[config.mk]
export PLATFORM = ihp-sg13g2
export DESIGN_NAME = vc_flow_injector
export DESIGN_NICKNAME = d
export VERILOG_FILES = /design/src/rtl/vc_flow_injector.sv
export SDC_FILE = /design/constraint.sdc
export NUM_CORES = 1
export LEC_CHECK = 0
export BUFFER_PORTS_ARGS = -buffer_cell sg13g2_buf_2
export CORE_UTILIZATION = 60
export DETAILED_ROUTE_END_ITERATION = 8
export GPL_ROUTABILITY_DRIVEN = 1
export PLACE_DENSITY = 0.93
export SLEW_MARGIN = 25
export SYNTH_ARGS = -nofsm -noshare
export SYNTH_HDL_FRONTEND = slang
export SYNTH_SLANG_ARGS = --single-unit
[constraint.sdc]
create_clock -name clk -period 4.16 [get_ports clk]
set_input_delay 0.208 -clock clk [delete_from_list [all_inputs] [get_ports clk]]
set_output_delay 0.208 -clock clk [all_outputs]
set_load 0.05 [all_outputs]
[src/rtl/vc_flow_injector.sv]
// Per-VC single-word holding stage feeding QoS, with round-robin arbitration,
// per-VC pause/resume tracking and an IDLE/RUN/DRAIN injection gate.

module vc_hold_slot #(
  parameter int DW = 4
) (
  input  logic          clk,
  input  logic          rst,
  input  logic          enb_i,
  input  logic          load_i,
  input  logic          drain_i,
  input  logic          pausa_i,
  input  logic          continuar_i,
  input  logic [DW-1:0] din_i,
  output logic          full_o,
  output logic          paused_o,
  output logic [DW-1:0] dout_o
);
  logic          full_q, paused_q;
  logic [DW-1:0] data_q;

  always_ff @(posedge clk or negedge rst) begin
    if (!rst) begin
      full_q   <= 1'b0;
      paused_q <= 1'b0;
      data_q   <= '0;
    end else if (enb_i) begin
      // pausa dominates when both flow-control requests arrive together
      if (pausa_i)          paused_q <= 1'b1;
      else if (continuar_i) paused_q <= 1'b0;
      // a refill in the same cycle as a drain keeps the slot full with new data
      if (load_i) begin
        full_q <= 1'b1;
        data_q <= din_i;
      end else if (drain_i) begin
        full_q <= 1'b0;
      end
    end
  end

  assign full_o   = full_q;
  assign paused_o = paused_q;
  assign dout_o   = data_q;
endmodule

module vc_flow_injector #(
  parameter int QUEUE_QUANTITY = 4,
  parameter int BUF_WIDTH      = 3,
  parameter int CNT_BITS       = 16,
  localparam int VCW = $clog2(QUEUE_QUANTITY),
  localparam int DW  = BUF_WIDTH + 1
) (
  input  logic                      clk,
  input  logic                      rst,
  input  logic                      enb,
  input  logic                      iniciar,
  input  logic                      detener,
  input  logic                      in_valid,
  input  logic [VCW-1:0]            in_vc,
  input  logic [DW-1:0]             in_data,
  output logic                      in_ready,
  input  logic [QUEUE_QUANTITY-1:0] pausa,
  input  logic [QUEUE_QUANTITY-1:0] continuar,
  output logic                      push,
  output logic [VCW-1:0]            vc_id,
  output logic [DW-1:0]             data_word,
  output logic [QUEUE_QUANTITY-1:0] paused,
  output logic                      idle,
  output logic [CNT_BITS-1:0]       word_count
);
  typedef enum logic [1:0] {S_IDLE, S_RUN, S_DRAIN} state_e;

  state_e                               state_q, state_d;
  logic   [VCW-1:0]                     ptr_q, ptr_d;
  logic                                 push_q;
  logic   [VCW-1:0]                     vc_id_q;
  logic   [DW-1:0]                      data_word_q;
  logic   [CNT_BITS-1:0]                cnt_q, cnt_d;

  logic   [QUEUE_QUANTITY-1:0]          full, paused_w, eligible, load, drain;
  logic   [QUEUE_QUANTITY-1:0][DW-1:0]  hold_data;
  logic                                 grant_vld;
  logic   [VCW-1:0]                     grant_idx, idx;
  logic                                 accept;

  for (genvar i = 0; i < QUEUE_QUANTITY; i++) begin : g_slot
    assign load[i]  = accept & (in_vc == VCW'(i));
    assign drain[i] = grant_vld & (grant_idx == VCW'(i));
    vc_hold_slot #(.DW(DW)) u_slot (
      .clk         (clk),
      .rst         (rst),
      .enb_i       (enb),
      .load_i      (load[i]),
      .drain_i     (drain[i]),
      .pausa_i     (pausa[i]),
      .continuar_i (continuar[i]),
      .din_i       (in_data),
      .full_o      (full[i]),
      .paused_o    (paused_w[i]),
      .dout_o      (hold_data[i])
    );
  end

  // A VC raising pausa this cycle is excluded before its pause bit registers.
  assign eligible = full & ~paused_w & ~pausa;

  always_comb begin
    grant_vld = 1'b0;
    grant_idx = '0;
    idx       = '0;
    if (enb && state_q != S_IDLE) begin
      for (int k = 0; k < QUEUE_QUANTITY; k++) begin
        idx = ptr_q + VCW'(k);
        if (!grant_vld && eligible[idx]) begin
          grant_vld = 1'b1;
          grant_idx = idx;
        end
      end
    end
  end

  assign in_ready = enb & (state_q == S_RUN) &
                    (~full[in_vc] | (grant_vld & (grant_idx == in_vc)));
  assign accept   = in_valid & in_ready;

  always_comb begin
    state_d = state_q;
    ptr_d   = ptr_q;
    cnt_d   = cnt_q;
    if (grant_vld) begin
      ptr_d = grant_idx + VCW'(1);
      cnt_d = cnt_q + CNT_BITS'(1);
    end
    case (state_q)
      S_IDLE:  if (iniciar) state_d = S_RUN;
      S_RUN:   if (detener) state_d = S_DRAIN;
      S_DRAIN: if (~|full && !push_q) state_d = S_IDLE;
      default: state_d = S_IDLE;
    endcase
  end

  always_ff @(posedge clk or negedge rst) begin
    if (!rst) begin
      state_q     <= S_IDLE;
      ptr_q       <= '0;
      push_q      <= 1'b0;
      vc_id_q     <= '0;
      data_word_q <= '0;
      cnt_q       <= '0;
    end else if (enb) begin
      state_q <= state_d;
      ptr_q   <= ptr_d;
      cnt_q   <= cnt_d;
      push_q  <= grant_vld;
      if (grant_vld) begin
        vc_id_q     <= grant_idx;
        data_word_q <= hold_data[grant_idx];
      end
    end
  end

  // push_q is frozen with enb low, so the word reappears once enb returns
  assign push       = push_q & enb;
  assign vc_id      = vc_id_q;
  assign data_word  = data_word_q;
  assign paused     = paused_w;
  assign idle       = (state_q == S_IDLE);
  assign word_count = cnt_q;
endmodule

==> qor.yml, run 1 <==
clocking:
  clk-insertion-delay-late_ns: 0.23
  clk_pin_slew_ns: 0.05
  cts.repair_timing.setup_buffer_count: 0
  clock_tree.root_cell: "sg13g2_buf_4"
  numCtsBuffers: 9
  tritoncts: "done"
  clock-sinks: 51
  htree_levels: 3
  postCtsResizedCells: 0
  cts_hold_buf: 0
  bufs_on_longest_clock_path: 2
synth:
  synth_flop_cell: "sg13g2_dfrbpq_1"
  number_of_instances_in_the_synthesized_netlist: 247
  syn_nets: 267
  area_leader_netlist: "sg13g2_dfrbpq_1"
  synth.most_common_cell: "sg13g2_dfrbpq_1"
  synth.yosys.warnings: 1
  synth-seq-area-share: 0.555
  synth_cell_count_leaders: "sg13g2_dfrbpq_1, sg13g2_o21ai_1, sg13g2_nand2_1"
  top_cell_type_s_share_of_synthesized_area: 0.555
  synth.avg_cell_area_um2: 18.2
  main_area_contributors_after_synthesis: "sg13g2_dfrbpq_1, sg13g2_mux2_1, sg13g2_o21ai_1, sg13g2_xnor2_1, sg13g2_nand2_1"
  ys_seq_elements: 51
  yosysUniqueCellTypes: 23
  synthesis.area_um2: 4500
timing:
  max_slew_headroom: 0.888
  slew_viol_final: 0
  maxClockFrequency_ghz: 0.534
  final.setup.tns_ns: 0
  final_period_minus_worst_setup_slack_ns: 1.87
  setup_viol_count_final: 0
  timing.final.crit_share: 0.450
  max_slew.worst_pin.slew_ns: 0.280
  finalHoldViolations: 0
  rsz0062_at_grt: "no"
  fanout_violations: 0
  skew_ns: 0.00562
global_routing:
  grt_antenna_before_repair: 0
  grt_pass1_wl_mm: 12.5
  via_count_of_the_first_global_routing_pass: 2062
  groute.usage.overall: 0.0770
  grt-ovfl-total: 0
  maximum_number_of_pins_on_one_net_before_global_route_repair: 9
final_layout:
  num_antenna_cells: 0
  post_route_cells_drive_above_1_share: 0.203
  area_growth_pct: 13.5
  final_cells: 311
  fin_nets: 328
pwr:
  power.density_cell_area_nw_per_um2: 300
  power.static_leakage_nw: 158
  vdd.ir_drop.worst_mv: 4.37
placement:
  place_inst: 297
  io_buffers: 48
  gp_routability_congestion: 0.472
  hpwlAfterDp_mm: 6.04
floorplanning:
  die_height_um: 122
  die_width_um: 122
  fp.dieArea_um2: 14800
  io-pin-count: 49
  row_count: 22
  fp.coreArea_um2: 7150
  start_util: 0.630
  taps: 0
route:
  routedLengthmetal2_mm: 3.92
  drc_errors: 0
  routedWlPerCell_um: 24.5
  wl_mm: 7.63
  wl_metal3_mm: 3.45
  drtAntennaViolNets: 0
  initialDrtViolationCount: 108
  metal4RoutedLength_um: 261
  drt_first_pass_iters: 4
  viasPerCell: 6.17
  vias: 1918
setup_path:
  required_ns: 3.95
  rr_worst_depth: 8
  cp-end-kind: "output port"
  regToRegEndpoint: "word_count[15]"
  worst_setup_start_kind: "register"
  crit_type: "register to output port"
  critPathArrivalTime_ns: 1.66
  reg2reg_setup_slack_ns: 2.52
  crit-reg2reg-launch: "g_slot[0].u_slot.full_o"
  critical_path.max_fanout: 8
run_status:
  outcome: "completed"
min_path:
  hold_start: "iniciar"
  hold_class: "input port to register"
  hold_end: "state_q[0]"
  worst_hold_path.num_cells: 3
job:
  number_of_maximum_capacitance_violations: 0
[metal layers]
metal	vias to the layer above	global-route usage	share of wire
Metal2	842	0.188	0.51
Metal3	45	0.122	0.45
Metal1	1031	-	-
Metal5	-	0	0
Metal4	0	0.00579	0.034
[placed cells by master (no fill, tap or decap), drive strengths merged]
cell,n
buf,69
dfrbpq,51
o21ai,22
inv,21
nand2,19
mux2,16
nor2,14
nand3,13
xnor2,13
a22oi,11
nand2b,11
nand4,10
a21oi,10
and2,8
a221oi,5
a21o,5
nor2b,5
xor2,4
nor4,3
and4,1
[critical path, stage by stage, from the launching register on]
cell and delay, ns:
sg13g2_dfrbpq_1 0.24, sg13g2_nor2b_2 0.17, sg13g2_a22oi_1 0.13, sg13g2_a21oi_2 0.18, sg13g2_and4_1 0.30, sg13g2_and2_1 0.13, sg13g2_a22oi_1 0.06, sg13g2_nor2_1 0.07
sg13g2_buf_2 0.15
[cell type report]
class                   count  area (µm²)
clock buffers               9         131
clock inverters             5        27.2
fillers                   323        2040
multi-input cells         170        1840
flip-flops and latches     51        2500
repair buffers             60         523
inverters                  16        87.1
[power by group]
group / total (mW) / switching [mW] / internal, mW
Clock: 0.186 / 0.103 / 0.0833
Combinational: 0.392 / 0.233 / 0.158
Sequential: 0.958 / 0.0807 / 0.877
Total: 1.54 / 0.417 / 1.12
[logic make-up after synthesis]
group,synth area share
buf+inv,0.0355
compound gates,0.124
mux,0.0645
simple gates,0.166
xor+xnor,0.0548
flops,0.555
[metrics by stage]
stage	utilization	hold slack (ns)	worst slack (ns)	power [mW]	area [µm²]
after CTS	0.715	0.152	2.28	1.54	5110
after detailed placement	0.693	0.273	2.49	1.36	4950
after global routing	0.715	0.138	2.07	1.61	5110
after floorplan	-	0.277	2.59	1.24	4500
after global placement	0.693	0.269	2.56	1.35	4950
final	0.715	0.155	2.29	1.54	5110
[how the worst max path moves through the flow]
stage / endpoint / slack [ns] / from / depth (start not counted)
after CTS: in_ready / 2.28 / g_slot[0].u_slot.full_o / 8
after detailed placement: word_count[15] / 2.49 / pausa[2] / 9
after global routing: in_ready / 2.07 / g_slot[0].u_slot.full_o / 8
after global placement: in_ready / 2.56 / pausa[2] / 9
after floorplan: in_ready / 2.59 / g_slot[0].u_slot.full_o / 7
final: in_ready / 2.29 / g_slot[0].u_slot.full_o / 8
[registers in the layout, summed over array words and instances, names as in the netlist]
signal                  flops
data_word                   4
g_slot.u_slot.dout_o       16
g_slot.u_slot.full_o        4
g_slot.u_slot.paused_o      4
ptr_q                       2
push_q                      1
state_q                     2
vc_id                       2
word_count                 16
Note: power is estimated with default switching activity, not from simulation.
==> run 2, diff against run 1 <==
CORE_UTILIZATION = 50   (was 60)
PLACE_DENSITY = 0.83   (was 0.93)
clock period = 1.65 ns   (was 4.16 ns; I/O delays follow)
==> run 2 against run 1 <==
The run now ends with negative setup slack unresolved. Die area grew 14%. Power grew to 2.6 times the previous value. Critical path depth grew 1. Sequential share of layout area shrank 2.3 points. Largest cell class unchanged. Flip-flop and latch count is the same. Sequential power grew to 2.5 times the previous value. Clock-buffer cell count is the same. Combinational power grew to 2.8 times the previous value.
==> qor.yml, run 2 (same netlist as run 1, synthesis figures left out) <==
floorplanning:
  row_count: 24  # +9.1%
  io-pin-count: 49  # unchanged
  die_height_um: 130  # +6.8%
  die_width_um: 130  # +6.8%
  taps: 0  # unchanged
  fp.dieArea_um2: 16900  # +14%
  start_util: 0.525  # -0.105
  fp.coreArea_um2: 8580  # +20%
timing:
  skew_ns: 0.0103  # +0.00466 ns
  max_slew_headroom: 0.883  # -0.00543
  finalHoldViolations: 0  # unchanged
  fanout_violations: 0  # unchanged
  hold_slack_ns: 0.0232  # -0.132 ns
  setup_viol_count_final: 8  # +8
  setup_ws_ns: -0.0329  # -2.32 ns
  max_slew.worst_pin.slew_ns: 0.294  # +0.0136 ns
  maxClockFrequency_ghz: 0.594
  slew_viol_final: 0  # unchanged
  final_period_minus_worst_setup_slack_ns: 1.68
  timing.final.crit_share: 1.02
route:
  wl_metal3_mm: 4.02  # +17%
  routedWlPerCell_um: 26.0  # +5.8%
  vias: 2154  # +12%
  initialDrtViolationCount: 143  # +32%
  routedLengthmetal2_mm: 4.32  # +10%
  wl_mm: 8.75  # +15%
  metal4RoutedLength_um: 402  # +54%
  drc_errors: 0  # unchanged
  viasPerCell: 6.39  # +3.6%
  drt_first_pass_iters: 4  # unchanged
  drtAntennaViolNets: 0  # unchanged
global_routing:
  grt-ovfl-total: 0  # unchanged
  maximum_number_of_pins_on_one_net_before_global_route_repair: 9  # unchanged
  via_count_of_the_first_global_routing_pass: 2061  # -0.048%
  grt_pass1_wl_mm: 13.3  # +5.9%
  grt_antenna_before_repair: 0  # unchanged
  groute.usage.overall: 0.0688  # -0.00814
clocking:
  clk-insertion-delay-late_ns: 0.24  # about the same
  htree_levels: 3  # unchanged
  tritoncts: "done"
  clock_tree.root_cell: "sg13g2_buf_4"
  cts_hold_buf: 0  # unchanged
  numCtsBuffers: 9  # unchanged
  clock-sinks: 51  # unchanged
  clk_pin_slew_ns: 0.06  # about the same
  bufs_on_longest_clock_path: 2  # unchanged
placement:
  io_buffers: 48  # unchanged
  place_worst_setup_slack_ns: 0.0866  # -2.41 ns
  gp_routability_congestion: 0.498  # +5.5%
  hpwlAfterDp_mm: 6.32  # +4.6%
pwr:
  total_power_mw: 4.01  # +160%
  seq_power_share: 0.606  # -0.018
  swShare: 0.278  # +0.00645
  clock_power_share: 0.120  # about the same
  power.static_leakage_nw: 225  # +42%
  power_report.internal_total_mw: 2.90  # +160%
  power.density_cell_area_nw_per_um2: 747  # +150%
  part_of_the_power_in_combinational_logic: 0.274  # +0.019
  switchingPower_mw: 1.11  # +170%
  vdd.ir_drop.worst_mv: 4.60  # +5.4%
setup_path:
  crit-reg2reg-launch: "g_slot[1].u_slot.full_o"
  crit_path_start: "g_slot[1].u_slot.full_o"
  reg2reg_setup_slack_ns: -0.03  # -2.55 ns
  cp-end-kind: "register"
  critical_path.max_fanout: 5  # -3
  critPathArrivalTime_ns: 1.80  # +0.14 ns
  crit_type: "register to register"
  worst_setup_start_kind: "register"
  required_ns: 1.76  # -2.19 ns
final_layout:
  layout_common_cells: "sg13g2_dfrbpq_1, sg13g2_buf_2, sg13g2_buf_1"
  post_route_cells_drive_above_1_share: 0.220  # +0.0170
  fin_nets: 354  # +7.9%
  area_growth_pct: 19.3
  num_antenna_cells: 0  # unchanged
  layout_commonest_cell: "sg13g2_dfrbpq_1"
  n_fill_cell: 455  # +41%
min_path:
  hold_class: "input port to register"
  hold_start: "iniciar"
run_status:
  outcome: "finished, violations left"
  violations: "negative setup slack"
job:
  number_of_maximum_capacitance_violations: 0  # unchanged
==> run 2: cell types whose count changed in the layout (fill, tap and decap cells not counted), sizes merged <==
cell	before	now
buf	69	95
==> run 2: worst paths after layout <==
check | cells past startpoint | end
hold reg to reg | 1 | word_count[15]
setup / recovery | 9 | g_slot[3].u_slot.dout_o[3]
setup reg to reg | 9 | g_slot[3].u_slot.dout_o[3]
max in group asynchronous | 3 | ptr_q[0]
hold / removal | 3 | state_q[0]
min in group asynchronous | 2 | data_word[2]
==> run 2: layout make-up <==
cell class / instances / area, µm² / area share
multi-input combinational: 170 / 1860 / 0.347
clock buffer: 9 / 131 / 0.0243
timing repair buffer: 86 / 758 / 0.141
sequential: 51 / 2500 / 0.466
inverter: 16 / 87.1 / 0.0162
clock inverter: 5 / 27.2 / 0.00507
==> run 2: per-stage QoR <==
stage	util	setup TNS, ns	cells	cell area, µm²
2_1_floorplan	-	0	247	4500
3_3_place_gp	0.582	0	303	5000
3_5_place_dp	0.582	0	303	5000
4_1_cts	0.606	0	322	5200
5_1_grt	0.626	-0.718	337	5370
6_report	0.626	-0.239	337	5370
==> run 2: power by group through the flow <==
stage          clock network [mW]  logic (mW)  registers [mW]
6_report                    0.480        1.10            2.43
5_1_grt                     0.538        1.19            2.46
4_1_cts                     0.485        1.01            2.42
3_5_place_dp                    0       0.985            2.45
3_3_place_gp                    0       0.973            2.43
2_1_floorplan                   0       0.555            2.56
==> run 2: per-layer routing <==
metal | vias up | share of wire | track usage
Metal2 | 986 | 0.49 | 0.169
Metal5 | - | 0 | 0
Metal3 | 82 | 0.46 | 0.113
Metal1 | 1086 | - | -
Metal4 | 0 | 0.046 | 0.00110
==> run 2: worst max-delay path: stages (launching register included) <==
cell             delay (ns)
sg13g2_dfrbpq_2        0.21
sg13g2_nor2b_2         0.15
sg13g2_a22oi_1         0.13
sg13g2_a21oi_2         0.17
sg13g2_buf_8           0.12
sg13g2_nand4_1         0.13
sg13g2_buf_1           0.14
sg13g2_o21ai_1         0.16
sg13g2_nand2b_2        0.17
sg13g2_mux2_1          0.17
==> run 2: repair_timing <==
item,4_1_cts,5_1_grt
setup buffers,5,15
resized for setup,2,14
setup endpoints to repair,1,13
pin swaps,4,12
==> run 3, diff against run 2 <==
CELL_PAD_IN_SITES_DETAIL_PLACEMENT = 1   (was unset)
CELL_PAD_IN_SITES_GLOBAL_PLACEMENT = 2   (was unset)
CORE_UTILIZATION = 34   (was 50)
==> run 3 against run 2 <==
The flow now finishes without violations. Power is essentially flat. Via count shrank 4.4%. Flip-flop and latch count is the same. Combinational power is essentially flat. Die area grew 33%. Register-to-register slack gained 0.05 ns. Highest routed layer unchanged.
==> qor.yml, run 3 (same netlist as run 1, synthesis figures left out) <==
timing:
  max_slew.worst_pin.slew_ns: 0.241  # -0.0530 ns
  finalHoldViolations: 0  # unchanged
  final_period_minus_worst_setup_slack_ns: 1.64  # -0.0461 ns
  timing.final.crit_share: 0.992  # -0.0279
  setup_viol_count_final: 0  # -8
  skew_ns: 0.00587  # -0.00441 ns
  slew_viol_final: 0  # unchanged
  maxClockFrequency_ghz: 0.611  # +2.8%
  final.setup.tns_ns: 0  # +0.239 ns
  max_slew_headroom: 0.904  # +0.0211
  fanout_violations: 0  # unchanged
  setup_ws_ns: 0.0131  # +0.0461 ns
  rsz0062_at_grt: "yes"
floorplanning:
  fp.coreArea_um2: 13000  # +52%
  start_util: 0.346  # -0.179
  taps: 0  # unchanged
  row_count: 30  # +25%
  io-pin-count: 49  # unchanged
  die_height_um: 150  # +16%
  die_width_um: 150  # +16%
  fp.dieArea_um2: 22500  # +33%
global_routing:
  grt_antenna_before_repair: 0  # unchanged
  grt.metal3_usage: 0.0817  # -0.0308
  groute.usage.overall: 0.0563  # -0.0126
  maximum_number_of_pins_on_one_net_before_global_route_repair: 9  # unchanged
  grt-ovfl-total: 0  # unchanged
  globalRoute.busiestLayer: "Metal2"
  via_count_of_the_first_global_routing_pass: 2082  # +1.0%
  grtUsagemetal2: 0.151  # -0.0174
  grt_util_metal4: 0  # -0.00110
  grt_pass1_wl_mm: 14.1  # +6.3%
route:
  initialDrtViolationCount: 126  # -12%
  drc_errors: 0  # unchanged
  drtAntennaViolNets: 0  # unchanged
  wl_mm: 9.25  # +5.7%
  routedWlPerCell_um: 27.0  # +4.2%
  drt_first_pass_iters: 4  # unchanged
  vias: 2060  # -4.4%
  viasPerCell: 6.02  # -5.8%
final_layout:
  multi_input_combinational_cell_area_um2: 1860  # -0.19%
  n_fill_cell: 903  # +98%
  fin_nets: 359  # +1.4%
  post-route-util: 0.414  # -0.212
  area_growth_pct: 19.7
  layout_common_cells: "sg13g2_buf_2, sg13g2_dfrbpq_1, sg13g2_buf_1"
  layout_commonest_cell: "sg13g2_buf_2"
  num_antenna_cells: 0  # unchanged
  seq_area_um2: 2500  # unchanged
  post_route_cells_drive_above_1_share: 0.216  # -0.00321
clocking:
  bufs_on_longest_clock_path: 2  # unchanged
  clock_tree.root_cell: "sg13g2_buf_4"
  clk_pin_slew_ns: 0.05  # about the same
  numCtsBuffers: 9  # unchanged
  tritoncts: "done"
  clock-sinks: 51  # unchanged
  htree_levels: 3  # unchanged
  clk-insertion-delay-late_ns: 0.24  # about the same
pwr:
  power_report.internal_total_mw: 2.89  # -0.12%
  clock_power_share: 0.121  # about the same
  seq_power_share: 0.602  # -0.004
  swShare: 0.278  # +0.000326
  power.density_cell_area_nw_per_um2: 744  # -0.40%
  vdd.ir_drop.worst_mv: 5.99  # +30%
  switchingPower_mw: 1.11  # about the same
  part_of_the_power_in_combinational_logic: 0.277  # +0.003
  power.static_leakage_nw: 472  # +110%
setup_path:
  critical_path.max_stage_delay_ns: 0.20  # about the same
  required_ns: 1.57  # -0.19 ns
  critical_path.max_fanout: 4  # -1
  crit_path_cell_trace: "nor2b_2, nand2_1, o21ai_1, buf_1, and4_1, and2_1, a22oi_1, nor2_1, buf_4"
  critPathArrivalTime_ns: 1.55  # -0.25 ns
  critPathSlowestCell: "sg13g2_dfrbpq_2"
  crit-reg2reg-launch: "g_slot[0].u_slot.full_o"
  crit_type: "register to output port"
  crit_path_start: "g_slot[1].u_slot.full_o"
  worst_setup_start_kind: "register"
  timing.critical_path.buf_inv: 2  # unchanged
  cp-end-kind: "output port"
  timing.critical_path.max_delay_family: "simple AND/OR/NAND/NOR gates"
min_path:
  hold_start: "iniciar"
  hold_class: "input port to register"
run_status:
  outcome: "completed"
placement:
  place_worst_setup_slack_ns: 0.0726  # -0.0140 ns
  gp_routability_congestion: 0.470  # -5.6%
  io_buffers: 48  # unchanged
  hpwlAfterDp_mm: 6.98  # +10%
job:
  number_of_maximum_capacitance_violations: 0  # unchanged
[run 3: changes by cell type in the layout (fill, tap and decap cells not counted)]
cell	delta
sg13g2_nor2_2	-2
sg13g2_buf_2	+2
sg13g2_dlygate4sd3_1	+1
sg13g2_nor2_1	+2
sg13g2_nand2_2	-2
sg13g2_buf_1	+2
sg13g2_a21oi_1	-2
sg13g2_a21oi_2	+2
sg13g2_buf_8	-3
sg13g2_buf_4	+3
sg13g2_nand2_1	+2
[run 3: repair_timing]
item | in CTS | in global routing
setup buffers | 12 | 13
resized for setup | 3 | 8
hold buffers | 1 | 0
endpoints found under the hold margin | 1 | 0
gates cloned | 0 | 0
pin swaps | 4 | 9
setup endpoints to repair | 1 | 19
[run 3: power groups by stage]
| stage | Combinational, mW | Clock [mW] | Sequential, mW |
|---|---|---|---|
| finish | 1.11 | 0.486 | 2.41 |
| global placement | 0.995 | 0 | 2.44 |
| detailed placement | 1.01 | 0 | 2.44 |
| global route | 1.21 | 0.542 | 2.46 |
| CTS | 1.06 | 0.496 | 2.42 |
| floorplan | 0.555 | 0 | 2.56 |
[run 3: stage by stage]
stage | hold WS, ns | power [mW] | instances | instance area (µm²)
floorplan | 0.164 | 3.11 | 247 | 4500
global placement | 0.252 | 3.43 | 302 | 4990
detailed placement | 0.255 | 3.45 | 302 | 4990
CTS | 0.00945 | 3.98 | 329 | 5260
global route | 0.000679 | 4.21 | 342 | 5390
finish | 0.0175 | 4.01 | 342 | 5390
[run 3: per-layer routing]
layer | wire length (µm) | vias to the layer above
Metal1 | - | 1090
Metal3 | 3810 | 43
Metal4 | 215 | 0
Metal5 | 0 | -
Metal2 | 5220 | 927
[run 3: area by class of cell]
cell class                 instances  share of cell area
clock buffer                       9              0.0242
inverter                          16              0.0162
sequential                        51               0.465
clock inverter                     5             0.00505
timing repair buffer              91               0.145
multi-input combinational        170               0.345
[run 3: final timing paths]
kind | to | slack [ns] | cells past startpoint
worst max-delay path | in_ready | 0.01 | 9
worst min-delay path | state_q[0] | 0.02 | 3
worst max register to register | g_slot[3].u_slot.full_o | 0.02 | 14
worst min register to register | word_count[15] | 0.29 | 1
max in group asynchronous | g_slot[1].u_slot.dout_o[2] | 1.02 | 3
min in group asynchronous | g_slot[0].u_slot.dout_o[1] | 0.09 | 1
[run 3: worst min-delay path, delay by kind of cell]
family | cells | cell delay, ns
simple gates | 2 | 0.08
buf+inv | 1 | 0.06
